==> src/rtl/load_store_unit_if.sv <==
// load_store_unit_if: request/response bundle between the core and the
// load/store unit.
//   master (core side): drives req, mem_write, funct3, addr, write_data;
//                       receives read_data, stall, done, err.
//   slave  (LSU side) : the mirror image.
interface load_store_unit_if;
  logic        req;
  logic        mem_write;
  logic [2:0]  funct3;
  logic [31:0] addr;
  logic [31:0] write_data;
  logic [31:0] read_data;
  logic        stall;
  logic        done;
  logic        err;

  modport master (
    output req, mem_write, funct3, addr, write_data,
    input  read_data, stall, done, err
  );

  modport slave (
    input  req, mem_write, funct3, addr, write_data,
    output read_data, stall, done, err
  );
endinterface

==> src/rtl/load_store_unit.sv <==
// load_store_unit: multi-cycle load/store unit with a private word-organised
// data RAM and a configurable number of wait states per access.
//   clk      : clock, all state on the rising edge
//   n_reset  : asynchronous active-low reset (control and read_data only)
//   bus      : load_store_unit_if.slave
//              req/mem_write/funct3/addr/write_data in,
//              read_data (registered), stall (comb), done/err (pulses) out
// Parameters: DEPTH (words, power of 2, >= 4), WAIT_CYCLES (0..15).
// Build option: define LOAD_STORE_UNIT_ERR_EN to enable misalignment /
// illegal-funct3 fault detection; otherwise misaligned accesses are aligned
// down, illegal funct3 codes act as word accesses and err is tied low.
module load_store_unit #(
  parameter int DEPTH       = 64,
  parameter int WAIT_CYCLES = 2
) (
  input  logic             clk,
  input  logic             n_reset,
  load_store_unit_if.slave bus
);

  localparam int AW = $clog2(DEPTH);
  localparam logic [3:0] CNT_INIT = (WAIT_CYCLES > 0) ? 4'(WAIT_CYCLES - 1) : 4'd0;

  typedef enum logic [1:0] {IDLE = 2'd0, BUSY = 2'd1, DONE = 2'd2} state_t;

  state_t        state, state_nxt;
  logic [3:0]    cnt;
  logic [31:0]   mem [DEPTH];
  logic [31:0]   rd_q;
  logic [AW-1:0] idx;
  logic          fault;
  logic          commit;
  logic [3:0]    wmask;
  logic [31:0]   wdata;
  logic          unused_addr;

  // Byte/half/word selection uses funct3[1:0]; every other code is a word.
  function automatic logic [31:0] load_extend(input logic [31:0] word,
                                              input logic [1:0]  off,
                                              input logic [2:0]  f3);
    logic [7:0]  b;
    logic [15:0] h;
    logic signed [31:0] sx;
    b = word[{off, 3'b000} +: 8];
    h = word[{off[1], 4'b0000} +: 16];
    case (f3[1:0])
      2'b00: begin
        sx = 32'(signed'(b));
        return f3[2] ? {24'd0, b} : sx;
      end
      2'b01: begin
        sx = 32'(signed'(h));
        return f3[2] ? {16'd0, h} : sx;
      end
      default: return word;
    endcase
  endfunction

  function automatic logic [3:0] store_mask(input logic [1:0] off,
                                            input logic [2:0] f3);
    case (f3[1:0])
      2'b00:   return 4'b0001 << off;
      2'b01:   return off[1] ? 4'b1100 : 4'b0011;
      default: return 4'b1111;
    endcase
  endfunction

  function automatic logic [31:0] store_data(input logic [31:0] wd,
                                             input logic [2:0]  f3);
    case (f3[1:0])
      2'b00:   return {4{wd[7:0]}};
      2'b01:   return {2{wd[15:0]}};
      default: return wd;
    endcase
  endfunction

  assign idx         = bus.addr[AW+1:2];
  assign unused_addr = ^bus.addr[31:AW+2];
  assign wmask       = store_mask(bus.addr[1:0], bus.funct3);
  assign wdata       = store_data(bus.write_data, bus.funct3);

`ifdef LOAD_STORE_UNIT_ERR_EN
  assign fault = (bus.funct3 == 3'b011) || (bus.funct3 == 3'b110) || (bus.funct3 == 3'b111) ||
                 ((bus.funct3[1:0] == 2'b01) && bus.addr[0]) ||
                 ((bus.funct3 == 3'b010) && (bus.addr[1:0] != 2'b00));
`else
  assign fault = 1'b0;
`endif

  // The edge that enters DONE is the single commit point of an access.
  assign commit = (state != DONE) && (state_nxt == DONE);

  // State register
  always_ff @(posedge clk or negedge n_reset) begin
    if (!n_reset) state <= IDLE;
    else          state <= state_nxt;
  end

  // Next-state logic
  always_comb begin
    state_nxt = state;
    case (state)
      IDLE: begin
        if (bus.req) begin
          if (fault || (WAIT_CYCLES == 0)) state_nxt = DONE;
          else                             state_nxt = BUSY;
        end
      end
      BUSY: begin
        if (!bus.req)      state_nxt = IDLE;  // abandoned access, nothing committed
        else if (cnt == 0) state_nxt = DONE;
      end
      DONE:    state_nxt = IDLE;
      default: state_nxt = IDLE;
    endcase
  end

  // Output logic
  always_comb begin
    bus.stall = bus.req && (state != DONE);
    bus.done  = (state == DONE);
  end

  // Wait-state counter: reloaded on every entry into BUSY.
  always_ff @(posedge clk or negedge n_reset) begin
    if (!n_reset)                               cnt <= 4'd0;
    else if (state == IDLE && state_nxt == BUSY) cnt <= CNT_INIT;
    else if (state == BUSY && cnt != 4'd0)       cnt <= cnt - 4'd1;
  end

  // Load capture: only completed loads (or faults) touch read_data.
`ifdef LOAD_STORE_UNIT_ERR_EN
  logic err_q;
  always_ff @(posedge clk or negedge n_reset) begin
    if (!n_reset) begin
      rd_q  <= 32'd0;
      err_q <= 1'b0;
    end else begin
      err_q <= 1'b0;
      if (commit) begin
        if (fault) begin
          rd_q  <= 32'd0;
          err_q <= 1'b1;
        end else if (!bus.mem_write) begin
          rd_q <= load_extend(mem[idx], bus.addr[1:0], bus.funct3);
        end
      end
    end
  end
  assign bus.err = err_q;
`else
  always_ff @(posedge clk or negedge n_reset) begin
    if (!n_reset)                     rd_q <= 32'd0;
    else if (commit && !bus.mem_write) rd_q <= load_extend(mem[idx], bus.addr[1:0], bus.funct3);
  end
  assign bus.err = 1'b0;
`endif

  assign bus.read_data = rd_q;

  // Data RAM: not reset, byte-lane writes.
  always_ff @(posedge clk) begin
    if (commit && bus.mem_write && !fault) begin
      for (int i = 0; i < 4; i++) begin
        if (wmask[i]) mem[idx][8*i +: 8] <= wdata[8*i +: 8];
      end
    end
  end

endmodule

==> src/flat_wrapper.sv <==
// flat-port wrapper written by rule: the top's interface ports become plain ports
module load_store_unit_flat 
#(
  parameter int DEPTH       = 64,
  parameter int WAIT_CYCLES = 2
)
  (clk, n_reset, bus_req, bus_mem_write, bus_funct3, bus_addr, bus_write_data, bus_read_data, bus_stall, bus_done, bus_err);
  load_store_unit_if bus_i ();
  input  logic clk;
  input  logic n_reset;
  input wire logic [$bits(bus_i.req)-1:0] bus_req;
  input wire logic [$bits(bus_i.mem_write)-1:0] bus_mem_write;
  input wire logic [$bits(bus_i.funct3)-1:0] bus_funct3;
  input wire logic [$bits(bus_i.addr)-1:0] bus_addr;
  input wire logic [$bits(bus_i.write_data)-1:0] bus_write_data;
  output wire logic [$bits(bus_i.read_data)-1:0] bus_read_data;
  output wire logic [$bits(bus_i.stall)-1:0] bus_stall;
  output wire logic [$bits(bus_i.done)-1:0] bus_done;
  output wire logic [$bits(bus_i.err)-1:0] bus_err;
  assign bus_i.req = bus_req;
  assign bus_i.mem_write = bus_mem_write;
  assign bus_i.funct3 = bus_funct3;
  assign bus_i.addr = bus_addr;
  assign bus_i.write_data = bus_write_data;
  assign bus_read_data = bus_i.read_data;
  assign bus_stall = bus_i.stall;
  assign bus_done = bus_i.done;
  assign bus_err = bus_i.err;
  load_store_unit #(.DEPTH(DEPTH), .WAIT_CYCLES(WAIT_CYCLES)) u_core (.clk(clk), .n_reset(n_reset), .bus(bus_i));
endmodule
==> config.mk <==
export PLATFORM = ihp-sg13g2
export DESIGN_NAME = load_store_unit_flat
export DESIGN_NICKNAME = d
export VERILOG_FILES = /design/src/rtl/load_store_unit_if.sv /design/src/rtl/load_store_unit.sv /design/src/flat_wrapper.sv
export SDC_FILE = /design/constraint.sdc
export NUM_CORES = 2
export LEC_CHECK = 0
export BUFFER_PORTS_ARGS = -buffer_cell sg13g2_buf_2
export CELL_PAD_IN_SITES_DETAIL_PLACEMENT = 0
export CELL_PAD_IN_SITES_GLOBAL_PLACEMENT = 1
export CORE_MARGIN = 25
export CORE_UTILIZATION = 45
export CTS_CLUSTER_DIAMETER = 150
export DETAILED_ROUTE_END_ITERATION = 16
export GPL_TIMING_DRIVEN = 0
export PLACE_DENSITY = 0.78
export SYNTH_ARGS = -nofsm -noshare
export SYNTH_HDL_FRONTEND = slang
export SYNTH_SLANG_ARGS = --single-unit
==> constraint.sdc <==
create_clock -name clk -period 3.05 [get_ports clk]
set_clock_uncertainty 0.2 [all_clocks]
set_input_delay 0 -clock clk [delete_from_list [all_inputs] [get_ports clk]]
set_output_delay 0 -clock clk [all_outputs]
set_load 0.005 [all_outputs]
==> results.py <==
metrics = {
    "timing": {
        "worst_slack_ns": -0.394,
        "hold_ws_ns": 0.0818,
        "slew_headroom": 0.619,
        "slew_viol_final": 0,
        "drv_fanout": 8,
        "clock.fmax_mhz": 290,
        "min_period_ns": 3.44,
        "fin_setup_tns_ns": -6.67,
        "setup_violations": 101,
        "grt_setup_unrepaired": "true",
        "hold_violations": 0,
        "worstMarginPinSlew_ns": 0.955,
        "period_share": 1.13,
    },
    "setup_path": {
        "path_buf_inv": 9,
        "cp_cell_sequence": "buf_2, buf_8, buf_1, nor3_2, buf_2, buf_4, buf_2, buf_4, buf_2, buf_4, a22oi_1, nand4_1, a221oi_1, a22oi_1",
        "cp_max_fo": 8,
        "max_stage_delay_ns": 0.77,
        "path_class": "input port to register",
        "critPathMostFrequentCell": "buf_2",
        "worstPathRequired_ns": 3.15,
        "worst_setup_path_start_kind": "input port",
        "end_kind": "register",
        "crit_family": "buffers and inverters",
        "cpMaxStageDelayCell": "a221oi_1",
        "cp.arrival_ns": 3.55,
    },
    "global_routing": {
        "globalRouteOverflowTotal": 0,
        "grt_use_total": 0.205,
        "grt_max_degree": 17,
        "grt_pass1_wl_mm": 968,
        "antenna_found_initial": 53,
        "grt_pass1_vias": 84300,
    },
    "floorplanning": {
        "fp.dieArea_um2": 461000,
        "io_pins": 106,
        "die_x_um": 679,
        "tap_cells": 0,
        "row_count": 166,
        "core_um2": 394000,
        "die_height_um": 679,
        "start_util": 0.452,
    },
    "detailed_routing": {
        "wire_per_inst_um": 60.5,
        "antenna_left": 0,
        "first_pass_iters": 6,
        "wl_mm": 766,
        "vias": 93500,
        "routed_via_density": 7.38,
        "drc": 0,
        "drt_iter0_markers": 13000,
    },
    "finish": {
        "final_nets": 12700,
        "final_common_cell": "dfrbpq_1",
        "area_growth_pct": 26.7,
        "nFillCells": 20100,
        "most-common-layout-cells": "2086 x dfrbpq_1, 2048 x tiehi, 1140 x o21ai_1",
        "drive_above_1_share": 0.125,
        "final_cells": 12700,
    },
    "pwr": {
        "p_leak_nw": 12300,
        "powerDensity_nw_per_um2": 313,
        "ir_drop_uv": 10900,
        "power_w": 0.0707,
    },
    "outcome": {
        "run_status": "finished with violations",
        "violations": "fanout limit, setup timing",
    },
    "synth": {
        "ys_warn_count": 1,
        "syn_area_per_cell_um2": 19.5,
        "synth_seq_cells": 2086,
        "synth_cell_type_count": 36,
        "yosysSeqAreaShare": 0.574,
        "netlist_area_um2": 178000,
        "synth_cells": 9112,
    },
    "clocking": {
        "cts_tree": "done",
        "htree_levels": 6,
        "root_buffer": "buf_16",
        "ctsLongestPathBuffers": 4,
        "clkSlewWorstSetupHoldPaths_ns": 0.02,
        "clkLatencyLatePin_ns": 0.48,
        "cts_sinks": 2086,
        "numCtsBuffers": 342,
    },
    "place": {
        "gp_congestion": 0.584,
        "dp_hpwl_mm": 592,
        "dp.cells": 12000,
        "portBuffers": 63,
        "dp_slack_ns": -6.01,
    },
    "hold_path": {
        "hold_class": "register to register",
    },
    "run": {
        "cap_violations": 0,
    },
}
==> per-stage QoR <==
step                 util  area, um^2
floorplan               -      193000
CTS                 0.567      223000
global placement    0.491      194000
finish              0.572      226000
global route        0.572      226000
detailed placement  0.505      199000
==> layout make-up <==
class                   count  area [um^2]  share of cell area
flip-flops and latches   2086       102000               0.453
multi-input cells        5871        62000               0.275
plain buffers            1101        16400              0.0726
clock buffers             357        16200              0.0718
tie cells                2049        14900              0.0659
repair buffers           1110        13400              0.0596
inverters                  46          272             0.00121
diodes                     45          245             0.00109
clock inverters             1         7.26           0.0000322
==> kinds of logic after synthesis <==
family / share of synthesized area
AOI/OAI and AO/OA: 0.147
buffers and inverters: 0.0783
DFF: 0.574
muxes: 0.0952
other: 0.0000815
and+or+nand+nor: 0.106
==> worst min-delay path: cells and delay by family (launching register included) <==
family | cells | cell delay, ns
compound gates | 1 | 0.04
flops | 1 | 0.17
simple gates | 1 | 0.04
==> Yosys cell counts <==
cell type / n / area share
or2_1: 11 / 0.00056
a21oi_1: 637 / 0.032
or3_1: 3 / 0.00021
dfrbpq_1: 2086 / 0.57
buf_8: 132 / 0.017
o21ai_1: 1140 / 0.058
inv_1: 43 / 0.0013
a22oi_1: 657 / 0.040
and4_1: 12 / 0.00098
and2_2: 1 / 0.000061
nand4_1: 118 / 0.0072
nor3_1: 83 / 0.0042
nor4_1: 5 / 0.00031
nand3_1: 253 / 0.013
nand2_1: 1103 / 0.045
mux4_1: 70 / 0.015
or4_1: 1 / 0.000082
buf_1: 305 / 0.012
buf_16: 11 / 0.0028
nor2b_1: 50 / 0.0025
nand2b_1: 59 / 0.0030
nor3_2: 2 / 0.00018
a221oi_1: 167 / 0.014
inv_2: 2 / 0.000082
mux2_1: 787 / 0.080
nand3b_1: 12 / 0.00086
and3_1: 8 / 0.00057
nor2_1: 600 / 0.024
tielo: 1 / 0.000041
nor2b_2: 1 / 0.000071
tiehi: 1 / 0.000041
buf_2: 314 / 0.016
a21o_1: 34 / 0.0024
inv_4: 1 / 0.000061
buf_4: 345 / 0.028
and2_1: 57 / 0.0029
==> power breakdown <==
| part | switching, W | internal [W] |
|---|---|---|
| Clock | 0.00916 | 0.0170 |
| Combinational | 0.00368 | 0.00175 |
| Sequential | 0.000431 | 0.0386 |
| Total | 0.0133 | 0.0574 |
==> registers in the layout, indices dropped and copies added (netlist names) <==
name,count
u_core.mem,2048
u_core.bus.read_data,32
u_core.cnt,4
u_core.state,2
==> metal layers <==
| metal | global-route usage | routed length [um] | vias to the layer above |
|---|---|---|---|
| Metal4 | 0.0736 | 128000 | 1094 |
| Metal1 | - | - | 39000 |
| Metal5 | 0.0157 | 24000 | - |
| Metal2 | 0.410 | 279000 | 45100 |
| Metal3 | 0.333 | 335000 | 8353 |
==> worst paths after layout <==
| check | startpoint | slack, ns | endpoint | depth (start not counted) |
|---|---|---|---|---|
| worst max-delay path | bus_addr[6] | -0.39 | u_core.bus.read_data[3]$_DFFE_PN0P_ | 14 |
| worst min-delay path | u_core.mem[30][9]$_DFFE_PP_ | 0.08 | u_core.mem[30][9]$_DFFE_PP_ | 2 |
| worst min register to register | u_core.mem[30][9]$_DFFE_PP_ | 0.08 | u_core.mem[30][9]$_DFFE_PP_ | 2 |
| max in group asynchronous | n_reset | 1.88 | u_core.bus.read_data[17]$_DFFE_PN0P_ | 5 |
| worst max register to register | u_core.cnt[0]$_DFFE_PN0P_ | 0.05 | u_core.mem[31][13]$_DFFE_PP_ | 18 |
| min in group asynchronous | n_reset | 0.23 | u_core.cnt[1]$_DFFE_PN0P_ | 3 |
==> repair_timing <==
action,4_1_cts,5_1_grt
setup endpoints to repair,2016,277
pin swaps,75,80
setup buffers,136,73
endpoints found under the hold margin,392,6
gates cloned,0,0
hold buffers,52,3
gates resized for setup,798,199
Note: power is estimated with default switching activity, not from simulation.
